===== config.mk =====
export PLATFORM = ihp-sg13g2
export DESIGN_NAME = spi_fl_seq
export DESIGN_NICKNAME = d
export VERILOG_FILES = /design/src/rtl/spi_fl_pkg.sv /design/src/rtl/spi_fl_seq.sv
export SDC_FILE = /design/constraint.sdc
export NUM_CORES = 1
export LEC_CHECK = 0
export BUFFER_PORTS_ARGS = -buffer_cell sg13g2_buf_4
export CAP_MARGIN = 30
export CORE_ASPECT_RATIO = 1.5
export CORE_MARGIN = 20
export CORE_UTILIZATION = 50
export DETAILED_ROUTE_END_ITERATION = 10
export PLACE_DENSITY = 0.81
export SLEW_MARGIN = 30
export SYNTH_ARGS = -nofsm -noshare
export SYNTH_HDL_FRONTEND = slang
export SYNTH_SLANG_ARGS = --single-unit

===== constraint.sdc =====
create_clock -name clk -period 1.5 [get_ports clk]
set_input_delay 0 -clock clk [delete_from_list [all_inputs] [get_ports clk]]
set_output_delay 0 -clock clk [all_outputs]
set_load 0.01 [all_outputs]

===== src/rtl/spi_fl_pkg.sv =====
// Shared types for the SPI flash sequencer: op/commtype encodings, FSM states,
// default flash opcodes and the transfer payload handed to spi_master_fl.
package spi_fl_pkg;

  localparam int unsigned CMD_W   = 8;
  localparam int unsigned CT_W    = 3;
  localparam int unsigned ADDR_W  = 32;
  localparam int unsigned DATA_W  = 32;
  localparam int unsigned NMISO_W = 7;

  localparam logic [CMD_W-1:0]   DEF_WREN_CMD = 8'h06;
  localparam logic [CMD_W-1:0]   DEF_RDSR_CMD = 8'h05;
  localparam logic [NMISO_W-1:0] RDSR_NMISO   = 7'd8;

  typedef enum logic [1:0] {
    OP_RAW     = 2'b00,
    OP_PROGRAM = 2'b01,
    OP_ERASE   = 2'b10,
    OP_RSVD    = 2'b11
  } op_e;

  typedef enum logic [CT_W-1:0] {
    CT_CMD     = 3'b000,
    CT_CMD_RD  = 3'b001,
    CT_CMD_WR  = 3'b010,
    CT_ADDR    = 3'b011,
    CT_ADDR_RD = 3'b100,
    CT_ADDR_WR = 3'b101
  } commtype_e;

  typedef enum logic [2:0] {
    ST_IDLE,
    ST_WREN,
    ST_OP,
    ST_POLL,
    ST_DONE
  } state_e;

  typedef enum logic {
    PH_ISSUE,
    PH_WAIT
  } phase_e;

  typedef struct packed {
    logic [CMD_W-1:0]   command;
    logic [CT_W-1:0]    commtype;
    logic [ADDR_W-1:0]  address;
    logic [DATA_W-1:0]  data;
    logic [NMISO_W-1:0] nmiso;
  } xfer_t;

  // Program and erase need the write-enable preamble and busy polling.
  function automatic logic needs_wren(input logic [1:0] op);
    return (op == OP_PROGRAM) || (op == OP_ERASE);
  endfunction

  function automatic xfer_t ctl_xfer(input logic [CMD_W-1:0] cmd,
                                     input logic [CT_W-1:0] ct,
                                     input logic [NMISO_W-1:0] nm);
    xfer_t x;
    x          = '0;
    x.command  = cmd;
    x.commtype = ct;
    x.nmiso    = nm;
    return x;
  endfunction

endpackage


===== src/rtl/spi_fl_seq.sv =====
// SPI flash op sequencer: raw ops pass through; program/erase get WREN + RDSR polling.
// Optional poll timeout compiled in with `define SPI_FL_SEQ_POLL_TIMEOUT_EN.
module spi_fl_seq
  import spi_fl_pkg::*;
#(
  parameter logic [CMD_W-1:0] WREN_CMD = DEF_WREN_CMD,
  parameter logic [CMD_W-1:0] RDSR_CMD = DEF_RDSR_CMD,
  parameter logic [15:0]      POLL_MAX = 16'd4096
) (
  input  logic                 clk,
  input  logic                 rst_n,
  input  logic                 req_valid,
  output logic                 req_ready,
  input  logic [1:0]           req_op,
  input  logic [CMD_W-1:0]     req_command,
  input  logic [CT_W-1:0]      req_commtype,
  input  logic [ADDR_W-1:0]    req_address,
  input  logic [DATA_W-1:0]    req_data,
  input  logic [NMISO_W-1:0]   req_nmiso_bits,
  output logic                 rsp_valid,
  output logic [DATA_W-1:0]    rsp_data,
  output logic                 rsp_error,
  output logic                 m_validflag,
  output logic [CMD_W-1:0]     m_command,
  output logic [CT_W-1:0]      m_commtype,
  output logic [ADDR_W-1:0]    m_address,
  output logic [DATA_W-1:0]    m_data_in,
  output logic [NMISO_W-1:0]   m_nmiso_bits,
  input  logic                 m_tready,
  input  logic [DATA_W-1:0]    m_data_out
);

  state_e             r_state;
  phase_e             r_phase;
  logic               r_seen_hi;
  logic               r_flash;
  xfer_t              r_req;
  xfer_t              r_xfer;
  logic               r_vld;
  logic               r_ready;
  logic               r_rsp_valid;
  logic [DATA_W-1:0]  r_rsp_data;

  logic w_accept;
  logic w_done;
  logic w_wip;
  logic w_poll_done;
  logic w_poll_expired;

  // Acceptance needs tready seen high while validflag is up, then a drop.
  assign w_accept    = r_vld && (r_phase == PH_ISSUE) && r_seen_hi && !m_tready;
  assign w_done      = (r_phase == PH_WAIT) && m_tready;
  assign w_wip       = m_data_out[7];
  assign w_poll_done = (r_state == ST_POLL) && w_done;

`ifdef SPI_FL_SEQ_POLL_TIMEOUT_EN
  logic [15:0] r_poll_cnt;
  logic        r_rsp_error;
  logic        w_poll_entry;

  assign w_poll_entry   = (r_state == ST_OP) && w_done && r_flash;
  assign w_poll_expired = (17'(r_poll_cnt) + 17'd1) >= 17'(POLL_MAX);

  always_ff @(posedge clk or negedge rst_n) begin
    if (!rst_n) begin
      r_poll_cnt  <= '0;
      r_rsp_error <= 1'b0;
    end else begin
      if (w_poll_entry)
        r_poll_cnt <= '0;
      else if (w_poll_done && w_wip)
        r_poll_cnt <= r_poll_cnt + 16'd1;
      if ((r_state == ST_OP) && w_done && !r_flash)
        r_rsp_error <= 1'b0;
      else if (w_poll_done && !(w_wip && !w_poll_expired))
        r_rsp_error <= w_wip;
    end
  end

  assign rsp_error = r_rsp_error;
`else
  logic w_unused_cfg;

  assign w_unused_cfg   = ^POLL_MAX;
  assign w_poll_expired = 1'b0;
  assign rsp_error      = 1'b0;
`endif

  // Main sequencer: state, transfer phase, master fields and response.
  always_ff @(posedge clk or negedge rst_n) begin
    if (!rst_n) begin
      r_state     <= ST_IDLE;
      r_phase     <= PH_ISSUE;
      r_seen_hi   <= 1'b0;
      r_flash     <= 1'b0;
      r_req       <= '0;
      r_xfer      <= '0;
      r_vld       <= 1'b0;
      r_ready     <= 1'b1;
      r_rsp_valid <= 1'b0;
      r_rsp_data  <= '0;
    end else begin
      r_rsp_valid <= 1'b0;
      if (r_vld && (r_phase == PH_ISSUE) && m_tready)
        r_seen_hi <= 1'b1;
      if (w_accept) begin
        r_vld   <= 1'b0;
        r_phase <= PH_WAIT;
      end

      case (r_state)
        ST_IDLE: begin
          if (req_valid && r_ready) begin
            r_ready   <= 1'b0;
            r_flash   <= needs_wren(req_op);
            r_req     <= xfer_t'{command: req_command, commtype: req_commtype,
                                 address: req_address, data: req_data,
                                 nmiso: req_nmiso_bits};
            r_vld     <= 1'b1;
            r_phase   <= PH_ISSUE;
            r_seen_hi <= 1'b0;
            if (needs_wren(req_op)) begin
              r_state <= ST_WREN;
              r_xfer  <= ctl_xfer(WREN_CMD, CT_CMD, 7'd0);
            end else begin
              r_state <= ST_OP;
              r_xfer  <= xfer_t'{command: req_command, commtype: req_commtype,
                                 address: req_address, data: req_data,
                                 nmiso: req_nmiso_bits};
            end
          end
        end
        ST_WREN: begin
          if (w_done) begin
            r_state   <= ST_OP;
            r_xfer    <= r_req;
            r_vld     <= 1'b1;
            r_phase   <= PH_ISSUE;
            r_seen_hi <= 1'b0;
          end
        end
        ST_OP: begin
          if (w_done) begin
            if (r_flash) begin
              r_state   <= ST_POLL;
              r_xfer    <= ctl_xfer(RDSR_CMD, CT_CMD_RD, RDSR_NMISO);
              r_vld     <= 1'b1;
              r_phase   <= PH_ISSUE;
              r_seen_hi <= 1'b0;
            end else begin
              r_state     <= ST_DONE;
              r_rsp_valid <= 1'b1;
              r_rsp_data  <= m_data_out;
            end
          end
        end
        ST_POLL: begin
          if (w_done) begin
            if (w_wip && !w_poll_expired) begin
              r_vld     <= 1'b1;
              r_phase   <= PH_ISSUE;
              r_seen_hi <= 1'b0;
            end else begin
              r_state     <= ST_DONE;
              r_rsp_valid <= 1'b1;
              r_rsp_data  <= '0;
            end
          end
        end
        ST_DONE: begin
          r_state <= ST_IDLE;
          r_ready <= 1'b1;
        end
        default: r_state <= ST_IDLE;
      endcase
    end
  end

  assign req_ready    = r_ready;
  assign rsp_valid    = r_rsp_valid;
  assign rsp_data     = r_rsp_data;
  assign m_validflag  = r_vld;
  assign m_command    = r_xfer.command;
  assign m_commtype   = r_xfer.commtype;
  assign m_address    = r_xfer.address;
  assign m_data_in    = r_xfer.data;
  assign m_nmiso_bits = r_xfer.nmiso;

endmodule


; ---- After elaboration in Yosys (flattened, before gate mapping)
; Cells that the tools add are included.
[classes]
n_reduce_logical = 17
n_mux = 50
bitwise = 1
n_eq_ne = 13
[op_table]
columns = cell, count
row1 = $mux W82, 5
row2 = $pmux W82 S3, 1
row3 = $mux W32, 4
row4 = $pmux W32 S2, 1
row5 = $mux W1, 26
row6 = $mux W3, 6
row7 = $reduce_and A5 Y1, 3
row8 = $ne A2 B2 Y1 const B, 7
row9 = $pmux W1 S4, 3
row10 = $pmux W3 S4, 1
row11 = $eq A3 B2 Y1 const B, 2
row12 = $logic_and A1 B1 Y1, 6
row13 = $pmux W1 S2, 2
row14 = $reduce_and A2 Y1, 2
row15 = $reduce_bool A2 Y1, 2
row16 = $eq A3 B1 Y1 const B, 1
row17 = $eq A3 B3 Y1 const B, 1
row18 = $logic_not A3 Y1, 1
row19 = $reduce_bool A3 Y1, 1
row20 = $eq A2 B1 Y1 const B, 1
row21 = $eq A2 B2 Y1 const B, 1
row22 = $mux W2, 1
row23 = $logic_not A1 Y1, 1
row24 = $logic_or A1 B1 Y1, 1
row25 = $not A1 Y1, 1
[word_totals]
in_bits = 120
ff_bits = 205
output_inout_bits = 118

; ---- Longest topological paths before layout
; Gate-level depths: netlist of the first run.
[logic_depth]
depth_word = 8
ltp_mapped = 8
depth_no_buf = 4

; ---- Least setup slack after synthesis of the first run
; No wires, ideal clock.
[synth_timing]
kind = register to register
from = register r_state[1]
to = register r_xfer (netlist bit m_address[10])
arrival_ps = 953
path_stages_with_launch = 9
slack_ps = 425
required_ps = 1378
setup_ps = 122
path_cell_list = dfrbpq_1 > buf_16 > xnor2_1 > o21ai_1 > buf_8 > buf_16 > buf_16 > o21ai_1 > mux2_1
[synth_between]
elab_chain_len = 3
[synth_rtl]
columns = item, line
row1 = from (decl), spi_fl_seq.sv:33  ; state_e r_state;
row2 = from (signal assigned), spi_fl_seq.sv:92  ; r_state <= ST_IDLE;
row3 = from (signal assigned), spi_fl_seq.sv:123  ; r_state <= ST_WREN;
row4 = from (signal assigned), spi_fl_seq.sv:126  ; r_state <= ST_OP;
row5 = "$eq A3 B2 Y1, or another cell as far along", spi_fl_seq.sv:111  ; case (r_state)
row6 = $ne A2 B2 Y1 (no line) or $reduce_bool A3 Y1 (tied branches), n/a
row7 = $reduce_and A5 Y1 (no line), n/a
row8 = to (signal assigned), spi_fl_seq.sv:124  ; r_xfer <= ctl_xfer(WREN_CMD, CT_CMD, 7'd0);
row9 = to (signal assigned), spi_fl_seq.sv:127  ; r_xfer <= xfer_t'{command: req_command, commtype: req_commtype,
row10 = to (signal assigned), spi_fl_seq.sv:136  ; r_xfer <= r_req;
row11 = to (decl), spi_fl_seq.sv:38  ; xfer_t r_xfer;
; Parallel ways exist; a longest one is shown, timed or not.
; A chain may end at the register's enable or synchronous reset.

; ---- Worst setup path in the final report of the first run
[layout_timing]
from = register r_state[0]
to = register r_req[5] (netlist bit)
[layout_between]
elab_chain_len = 2
[layout_rtl]
columns = item, line
row1 = $logic_not A3 Y1, spi_fl_seq.sv:111
row2 = $reduce_and A2 Y1 (no line), n/a
row3 = to (signal assigned), spi_fl_seq.sv:116  ; r_req <= xfer_t'{command: req_command, commtype: req_commtype,
row4 = to (decl), spi_fl_seq.sv:37  ; xfer_t r_req;
; Every way passes these cells.

==> flow_summary.ini, run 1 <==
[grt]
overflow = 0
grt_first_pass_wirelength_mm = 60.8
grt_pass1_vias = 8088
grt_usage_pct = 10.2
grt_max_degree = 9
antenna_found_initial = 0

[sta]
drv_fanout = 0
tightest_slew_ns = 0.261
min_period_over_period_pct = 94.0
hold_viol_final = 0
fmax_ghz = 0.709
finalSetupViolCount = 0
drv_slew = 0
final.setup.tns_ns = 0
skew_ns = 0.00703
grt_setup_unrepaired = false
maxSlewHeadroom_pct = 89.6
period_needed_ns = 1.41

[power]
p_leak_nw = 865
combPwrFrac_pct = 5.0
swShare_pct = 14.7
clockPowerShare_pct = 36.7
p_switching_w = 0.00182
p_per_area_nw_per_um2 = 512
seqPwrFrac_pct = 58.3
ir_worst_vdd_mv = 7.02
p_int_w = 0.0106

[cts]
clk_latency_ns = 0.29
cts.sinks = 205
clock_path_buffers = 3
clk_pin_slew_ns = 0.03
cts_tree = built
htreeDepth = 2
cts_root_buffer = buf_8
cts_made_buffers = 31

[final_layout]
diodes = 0
final_area_sq_um = 24100
syn2layout_area_growth_pct = 39.7
multi_input_area_sq_um = 5770
drive_gt1_share_pct = 23.7
final_common_cell = buf_4
seq_area_sq_um = 10000
n_fill_cell = 1267
final_nets = 1416
final_cell_mix = buf_4 (237), dfrbpq_1 (205), mux2_1 (162), o21ai_1 (119), dlygate4sd3_1 (116)

[synth]
synth.distinct_cells = 30
synth_nets = 955
synth.avg_cell_area_sq_um = 20.7
ys.flop_type = dfrbpq_1
yosysWarnings = 1
synth-seq-cells = 205
synth-seq-area-share_pct = 58.1
synth_area_sq_um = 17300
synthCells = 835

[die]
start_util_pct = 51.2
core-area_sq_um = 33700
io-pin-count = 238
fp.dieH_um = 268
rows = 59
die_area_sq_um = 51300
tap-cell-count = 0
die_x_um = 192

[placed_design]
gp_congestion = 0.583
place_area_sq_um = 20800
dp_hpwl_mm = 28.2
portBuffers = 236

[setup_path]
worst-path-buf-inv = 4
rr_endpoint = r_req[5]
cp_cell_sequence = buf_1 > nor4_2 > buf_8 > buf_2 > buf_1 > mux2_1
setup.worst_path.start_class = register
max_stage_delay_ns = 0.25
crit_path_frequent_cell = buf_1
worstPathRequired_ns = 1.67
cp-end-kind = register
crit_type = reg2reg
cp_slowest_cell = dfrbpq_1
critical_path.top_delay_family = buffers and inverters
worstPathArrival_ns = 1.58
crit_cells = 6
worstPathMaxFanout = 8
rr_startpoint = r_state[0]
rrSetupSlack_ns = 0.09
crit_start = r_state[0]
crit_end = r_req[5]
r2r_cells = 6

[drt]
dr.pass1.iters = 4
drcViolationCount = 0
wl_mm = 40.2
post_drt_wl_per_cell_um = 31.0
drt-initial-drc-count = 444
viasPerCell = 6.11
dr_total_vias = 7929
ant_nets = 0

[flow_run]
max_cap_violations = 0

[status]
status = finished clean

[hold_path]
hp-class = in2reg
## tightest hold or removal path, cell delays in order
cell	delay, ns
buf_4	0.07
nor3_1	0.05
nand2b_1	0.09
o21ai_1	0.07
## worst min-delay path by stage
stage | startpoint | end | cells past startpoint
2_1_floorplan | rst_n | m_address[0] | 0
3_3_place_gp | req_command[2] | r_req[76] | 3
3_5_place_dp | req_commtype[0] | r_req[71] | 3
4_1_cts | m_data_out[7] | rsp_data[7] | 5
5_1_grt | m_data_out[7] | rsp_data[7] | 4
6_report | m_data_out[7] | rsp_data[7] | 4
## power by group through the flow
stage	clock, W	sequential [W]	combinational, W
global route	0.00476	0.00722	0.000659
detailed placement	0	0.00726	0.000404
global placement	0	0.00726	0.000393
CTS	0.00455	0.00721	0.000605
finish	0.00454	0.00721	0.000617
floorplan	0	0.00726	0.000101
## area by class of cell
class                      count  share of cell area (%)
clock buffer                  34                    5.85
timing repair buffer         489                    26.7
multi-input combinational    483                    23.9
tie                            1                  0.0301
sequential                   205                    41.6
inverter                      85                    1.92
## cell families after synthesis
group           count (synthesis)  share of synthesized area, %
flops                         205                          58.1
simple gates                  183                          8.92
mux                           162                          17.0
buf+inv                       146                          8.43
other cells                     1                        0.0420
compound gates                135                          7.22
xor+xnor                        3                         0.252
## repair_timing
item	4_1_cts	5_1_grt
hold buffers	116	0
hold endpoints to repair	185	0
setup endpoints to repair	0	27
setup buffers	0	3
resized for setup	0	2
## flip-flops by register name, summed over array words and instances (netlist names)
| name | flops |
|---|---|
| m_nmiso_bits | 7 |
| m_validflag | 1 |
| m_command | 8 |
| m_address | 32 |
| r_phase | 1 |
| m_data_in | 32 |
| r_req | 82 |
| req_ready | 1 |
| m_commtype | 3 |
| rsp_valid | 1 |
| r_seen_hi | 1 |
| r_flash | 1 |
| rsp_data | 32 |
| r_state | 3 |
## metrics by stage
stage	power (W)	setup slack, ns	utilization (%)	hold WS, ns	instances
2_1_floorplan	0.00736	0.425	-	0.0956	835
3_3_place_gp	0.00766	0.101	61.7	0.166	1144
3_5_place_dp	0.00767	0.0529	61.7	0.170	1144
4_1_cts	0.0124	0.0490	71.5	0.0122	1294
5_1_grt	0.0126	0.00620	71.6	0.0362	1297
6_report	0.0124	0.0904	71.6	0.0531	1297
## synthesized netlist by cell type, types with 2 or more instances
master / instances / area share [%]
dfrbpq_1: 205 / 58
mux2_1: 162 / 17
o21ai_1: 119 / 6.2
inv_1: 85 / 2.7
nand3_1: 81 / 4.3
nand2_1: 72 / 3.0
buf_8: 16 / 2.2
buf_1: 15 / 0.63
buf_2: 15 / 0.79
buf_4: 10 / 0.84
a21oi_1: 7 / 0.37
nor2_1: 7 / 0.29
a22oi_1: 6 / 0.38
nand2b_1: 6 / 0.31
buf_16: 5 / 1.3
nor2b_1: 5 / 0.26
and2_1: 3 / 0.16
a21o_1: 2 / 0.15
nor3_1: 2 / 0.10
xnor2_1: 2 / 0.17
## layer usage
metal	up-vias	routed length, um	track usage (%)
Metal4	0	1620	0.291
Metal1	3920	-	-
Metal5	-	0	0
Metal2	3740	22300	27.9
Metal3	269	16200	14.2
Note: power is estimated with default switching activity, not from simulation.
==> inputs of run 2 (changes only) <==
--- a/config.mk
+++ b/config.mk
@@ -9,9 +9,10 @@
 export CAP_MARGIN = 30
 export CORE_ASPECT_RATIO = 1.5
 export CORE_MARGIN = 20
-export CORE_UTILIZATION = 50
+export CORE_UTILIZATION = 45
+export CTS_BUF_LIST = sg13g2_buf_8
 export DETAILED_ROUTE_END_ITERATION = 10
-export PLACE_DENSITY = 0.81
+export PLACE_DENSITY = 0.75
 export SLEW_MARGIN = 30
 export SYNTH_ARGS = -nofsm -noshare
 export SYNTH_HDL_FRONTEND = slang
==> run 2 against run 1 <==
Against the previous run:
- register-to-register slack about the same
- combinational power down 2%
- maximum frequency rose by 0.57%
- critical path depth rose by 2
- via count down 6.3%
- cell count decreased by 0.15%
- worst setup slack better by 0.0080 ns
- critical endpoint is now rsp_data[13]
- largest power group unchanged
- highest routed layer unchanged
==> flow_summary.ini, run 2 (synthesized netlist as in run 1, its figures left out) <==
[setup_path]
r2r_cells = 8
rr_endpoint = rsp_data[13]
cp-end-kind = register
worstPathArrival_ns = 1.55
max_stage_delay_ns = 0.23
crit_type = reg2reg
rr_startpoint = r_state[0]
worstPathMaxFanout = 8
critical_path.top_delay_family = buffers and inverters
cp_cell_sequence = buf_1 > mux2_1 > or3_2 > buf_4 > buf_4 > buf_1 > nand2_1 > o21ai_1
worstPathRequired_ns = 1.65
worst-path-buf-inv = 4
cp_slowest_cell = dfrbpq_1
rrSetupSlack_ns = 0.1
setup.worst_path.start_class = register

[drt]
viasPerCell = 5.74
drt-initial-drc-count = 299
dr_total_vias = 7429
wl_mm = 36.9
metal4_length_mm = 1.13
drcViolationCount = 0
ant_nets = 0
dr_wl_metal3_mm = 15.3
post_drt_wl_per_cell_um = 28.5
wl_metal2_mm = 20.5
dr.pass1.iters = 4

[placed_design]
portBuffers = 236
dp_hpwl_mm = 27.8
gp_congestion = 0.560
place_area_sq_um = 20900

[final_layout]
final_area_sq_um = 23600
seq_area_sq_um = 10000
final_nets = 1414
syn2layout_area_growth_pct = 36.3
final_cell_mix = buf_4 (245), dfrbpq_1 (205), mux2_1 (162), o21ai_1 (119), dlygate4sd3_1 (116)
largest_reg_flops = 82
drive_gt1_share_pct = 23.9
final_common_cell = buf_4
top_register = r_req
diodes = 0
multi_input_area_sq_um = 5780
n_fill_cell = 1687

[sta]
period_needed_ns = 1.40
skew_ns = 0.0133
grt_setup_unrepaired = false
hold_viol_final = 0
tightest_slew_ns = 0.254
drv_fanout = 0
min_period_over_period_pct = 93.4
drv_slew = 0
fmax_ghz = 0.713
final.setup.tns_ns = 0
finalSetupViolCount = 0
maxSlewHeadroom_pct = 89.9

[grt]
overflow = 0
grt_usage_pct = 8.60
grt_first_pass_wirelength_mm = 55.5
antenna_found_initial = 0
grt_pass1_vias = 7830
grt_max_degree = 9

[die]
rows = 62
core-area_sq_um = 37500
start_util_pct = 46.1
die_area_sq_um = 56000
tap-cell-count = 0
die_x_um = 200
io-pin-count = 238
fp.dieH_um = 280

[cts]
htreeDepth = 2
cts_made_buffers = 31
postCtsSetupBuffers = 0
cts.sinks = 205
cts_tree = built
cts_root_buffer = buf_8
clk_pin_slew_ns = 0.03
clock_path_buffers = 3
clk_latency_ns = 0.27

[hold_path]
hold_end = r_seen_hi
hold_start = m_tready
holdPathStages = 4
hp-class = in2reg

[flow_run]
max_cap_violations = 0

[power]
p_per_area_nw_per_um2 = 458
p_leak_nw = 1100
ir_worst_vdd_mv = 19.3

[status]
status = finished clean
==> run 2: timing repair <==
item	4_1_cts	5_1_grt
resized for setup	0	1
hold buffers	116	0
endpoints found under the setup margin	0	2
hold endpoints to repair	118	0
==> run 2: worst min-delay path, delay by kind of cell <==
family | cells | cell delay [ns]
AO/OA/AOI/OAI | 2 | 0.12
buffers and inverters | 1 | 0.06
AND/OR/NAND/NOR | 1 | 0.07
==> run 2: metrics by stage <==
| step | worst slack (ns) | total power (W) | instances | hold WS [ns] | utilization, % |
|---|---|---|---|---|---|
| 6_report | 0.0984 | 0.0108 | 1295 | 0.0122 | 62.9 |
| 5_1_grt | 0.0109 | 0.0111 | 1295 | 0.0188 | 62.9 |
| 4_1_cts | 0.0980 | 0.0108 | 1295 | 0.00495 | 62.9 |
| 3_5_place_dp | 0.111 | 0.00767 | 1145 | 0.172 | 55.7 |
| 3_3_place_gp | 0.178 | 0.00766 | 1144 | 0.165 | 55.7 |
| 2_1_floorplan | 0.425 | 0.00736 | 835 | 0.0956 | - |
==> run 2: cell type report <==
| class | count | share of cell area (%) |
|---|---|---|
| inverter | 85 | 1.96 |
| tie | 1 | 0.0308 |
| timing repair buffer | 487 | 27.5 |
| sequential | 205 | 42.6 |
| multi-input combinational | 483 | 24.5 |
| clock buffer | 34 | 3.40 |
==> run 2: routing by layer <==
layer,track usage [%],share of wire [%]
Metal5,0,0
Metal4,0.253,3.1
Metal3,12.3,41
Metal2,23.1,56
==> run 2: power breakdown <==
part           switching (W)  total, W  internal [W]
Combinational       0.000216  0.000607      0.000391
Clock                0.00131   0.00298       0.00167
Sequential         0.0000359   0.00720       0.00716
==> run 2: worst max path at each step <==
stage / from / to / slack [ns] / cells after the start
after floorplan: r_state[1] / m_address[10] / 0.42 / 8
after global placement: r_state[0] / r_req[16] / 0.18 / 5
after detailed placement: r_state[2] / rsp_data[16] / 0.11 / 8
after CTS: r_state[2] / rsp_data[2] / 0.1 / 8
after global routing: r_state[0] / m_address[5] / 0.01 / 8
final: r_state[0] / rsp_data[13] / 0.1 / 8
==> inputs of run 3 (changes only) <==
--- a/config.mk
+++ b/config.mk
@@ -5,6 +5,7 @@
 export SDC_FILE = /design/constraint.sdc
 export NUM_CORES = 1
 export LEC_CHECK = 0
+export ABC_AREA = 1
 export BUFFER_PORTS_ARGS = -buffer_cell sg13g2_buf_4
 export CAP_MARGIN = 30
 export CORE_ASPECT_RATIO = 1.5
@@ -12,8 +13,8 @@
 export CORE_UTILIZATION = 45
 export CTS_BUF_LIST = sg13g2_buf_8
 export DETAILED_ROUTE_END_ITERATION = 10
-export PLACE_DENSITY = 0.75
-export SLEW_MARGIN = 30
+export PLACE_DENSITY = 0.74
+export SLEW_MARGIN = 0
 export SYNTH_ARGS = -nofsm -noshare
 export SYNTH_HDL_FRONTEND = slang
 export SYNTH_SLANG_ARGS = --single-unit
==> run 3 against run 2 <==
Against the previous run:
- worst setup slack better by 0.015 ns
- worst hold slack improved by 0.12 ns
- first-iteration DRC count grew 75%
- clock power increased by 2%
- utilization shrank 1.3 points
- critical path type unchanged
- count of clock-buffer cells in the layout unchanged
- critical path depth rose by 2
- largest power group unchanged
- non-clock buffer count rose by 50
- clock skew shrank 0.0068 ns
- die area up 6.5%
==> flow_summary.ini, run 3 <==
[grt]
grt_max_degree = 9
antenna_found_initial = 0
grt_usage_pct = 9.52
top_usage_layer = Metal2
grt_first_pass_wirelength_mm = 66.8
globalRoutemetal2Util_pct = 24.6
overflow = 0
gr-usage-metal3_pct = 13.9
grt_pass1_vias = 9675
grtUsagemetal4_pct = 0.677

[drt]
viasPerCell = 5.50
metal4_length_mm = 1.45
dr_wl_metal3_mm = 18.4
ant_nets = 0
wl_mm = 43.4
dr_total_vias = 9569
dr.pass1.iters = 5
drcViolationCount = 0
drt-initial-drc-count = 522
wl_metal2_mm = 23.6
post_drt_wl_per_cell_um = 24.9

[die]
core-area_sq_um = 40700
fp.dieH_um = 289
io-pin-count = 238
tap-cell-count = 0
die_x_um = 206
die_area_sq_um = 59600
start_util_pct = 45.8
rows = 65

[synth]
synth.distinct_cells = 25
yosysMostFrequentCell = nand2_1
synth-seq-cells = 205
synth_common_cells = nand2_1 (471), dfrbpq_1 (205), nor2_1 (165), inv_1 (89), nand3_1 (88)
synth_area_sq_um = 18600
synth.area.top_cells = dfrbpq_1 (54%), nand2_1 (18%), nor2_1 (6.4%)
synth-seq-area-share_pct = 53.9
synth.avg_cell_area_sq_um = 14.8
synth_nets = 1376
ys.flop_type = dfrbpq_1
yosysWarnings = 1
yosysTopAreaCell = dfrbpq_1
synthCells = 1256
synth_top_area_share_pct = 53.9

[setup_path]
worstPathArrival_ns = 1.54
worstPathMaxFanout = 8
crit_type = reg2reg
cp_slowest_cell = dfrbpq_1
worstPathRequired_ns = 1.65
cp_cell_sequence = inv_2 > nor3_2 > nor2_1 > buf_8 > buf_4 > buf_1 > nand2_1 > nand2_1 > nand3_1 > nand2_1
rr_startpoint = r_state[0]
max_stage_delay_ns = 0.26
setup.worst_path.start_class = register
crit_start = r_state[0]
crit_path_frequent_cell = nand2_1
cp-end-kind = register

[cts]
cts_root_buffer = buf_8
cts.repair.resized = 0
clk_pin_slew_ns = 0.03
cts_made_buffers = 31
cts_tree = built
clk_latency_ns = 0.27
cts_hold_buf = 115
htreeDepth = 2
cts.sinks = 205
postCtsSetupBuffers = 0
clock_path_buffers = 3

[power]
ir_worst_vdd_mv = 22.6
p_per_area_nw_per_um2 = 888
finalPower_w = 0.0222
p_leak_nw = 1180

[sta]
final.setup.tns_ns = 0
grt_setup_unrepaired = false
fmax_ghz = 0.721
period_needed_ns = 1.39
maxSlewHeadroom_pct = 86.3
skew_ns = 0.00648
hold_viol_final = 0
drv_fanout = 0
finalSetupViolCount = 0
holdWs_ns = 0.134
tightest_slew_ns = 0.345
min_period_over_period_pct = 92.5
drv_slew = 0

[final_layout]
largest_reg_flops = 82
final_cell_mix = nand2_1 (471), buf_4 (237), dfrbpq_1 (205), nor2_1 (165), buf_1 (151)
final_area_sq_um = 25100
seq_area_sq_um = 10000
final_nets = 1860
drive_gt1_share_pct = 18.2
top_register = r_req
multi_input_area_sq_um = 6820
syn2layout_area_growth_pct = 34.4
n_fill_cell = 2048
final_common_cell = nand2_1
diodes = 0
final_cells = 1741

[status]
status = finished clean

[hold_path]
hp-class = in2async

[placed_design]
gp_congestion = 0.547
numPlacedInstances = 1592
dp_hpwl_mm = 33.3
portBuffers = 236
place_area_sq_um = 22400

[flow_run]
max_cap_violations = 0
## run 3: cell types whose count changed after synthesis, sizes merged, moves of 3 or more
cell    change
nand2b      -6
mux2      -158
nand3       +7
nand2     +402
inv         +8
buf        +25
o21ai      -80
nor2      +161
a22oi       -4
and2        -3
a21oi      +77
## run 3: cells by family after synthesis
logic type	after synthesis	share of synthesized area (%)
other cells	1	0.0389
flops	205	53.9
buf+inv	179	9.47
compound gates	126	6.15
xor+xnor	2	0.156
mux	4	0.389
simple gates	739	29.9
## run 3: path summary, 6_finish.rpt
| kind | slack, ns | endpoint | cells after the start |
|---|---|---|---|
| setup / recovery | 0.11 | m_data_in[29] | 10 |
| hold / removal | 0.13 | m_address[18] | 2 |
| setup reg to reg | 0.11 | m_data_in[29] | 10 |
| hold reg to reg | 0.29 | m_nmiso_bits[6] | 2 |
| max in group asynchronous | 0.97 | r_req[46] | 3 |
| min in group clk | 0.16 | r_req[73] | 6 |
## run 3: where the power goes
group / internal [W] / switching (W)
sequential: 0.0107 / 0.000819
combinational: 0.00339 / 0.00435
clock: 0.00167 / 0.00137
total: 0.0157 / 0.00654
## run 3: layout make-up
type | instances | area share [%]
tie cells | 1 | 0.0290
inverters | 93 | 2.05
multi-input cells | 871 | 27.2
repair buffers | 537 | 27.4
flip-flops and latches | 205 | 40.1
clock buffers | 34 | 3.20
## run 3: layer usage
metal | vias to the layer above | part of all wire, %
Metal1 | 5051 | -
Metal2 | 4340 | 54
Metal4 | 2 | 3.3
Metal3 | 176 | 42
Metal5 | - | 0.0023
## run 3: critical path, delay by kind of cell, from the launching register on
kind	cells	cell delay, ns
flops	1	0.26
simple gates	6	0.60
buf+inv	4	0.42
## run 3: stage by stage
stage	setup slack, ns	util (%)
3_3_place_gp	0.190	55.0
5_1_grt	0.00742	61.6
6_report	0.113	61.6
2_1_floorplan	0.467	-
4_1_cts	0.117	61.6
3_5_place_dp	0.137	55.0
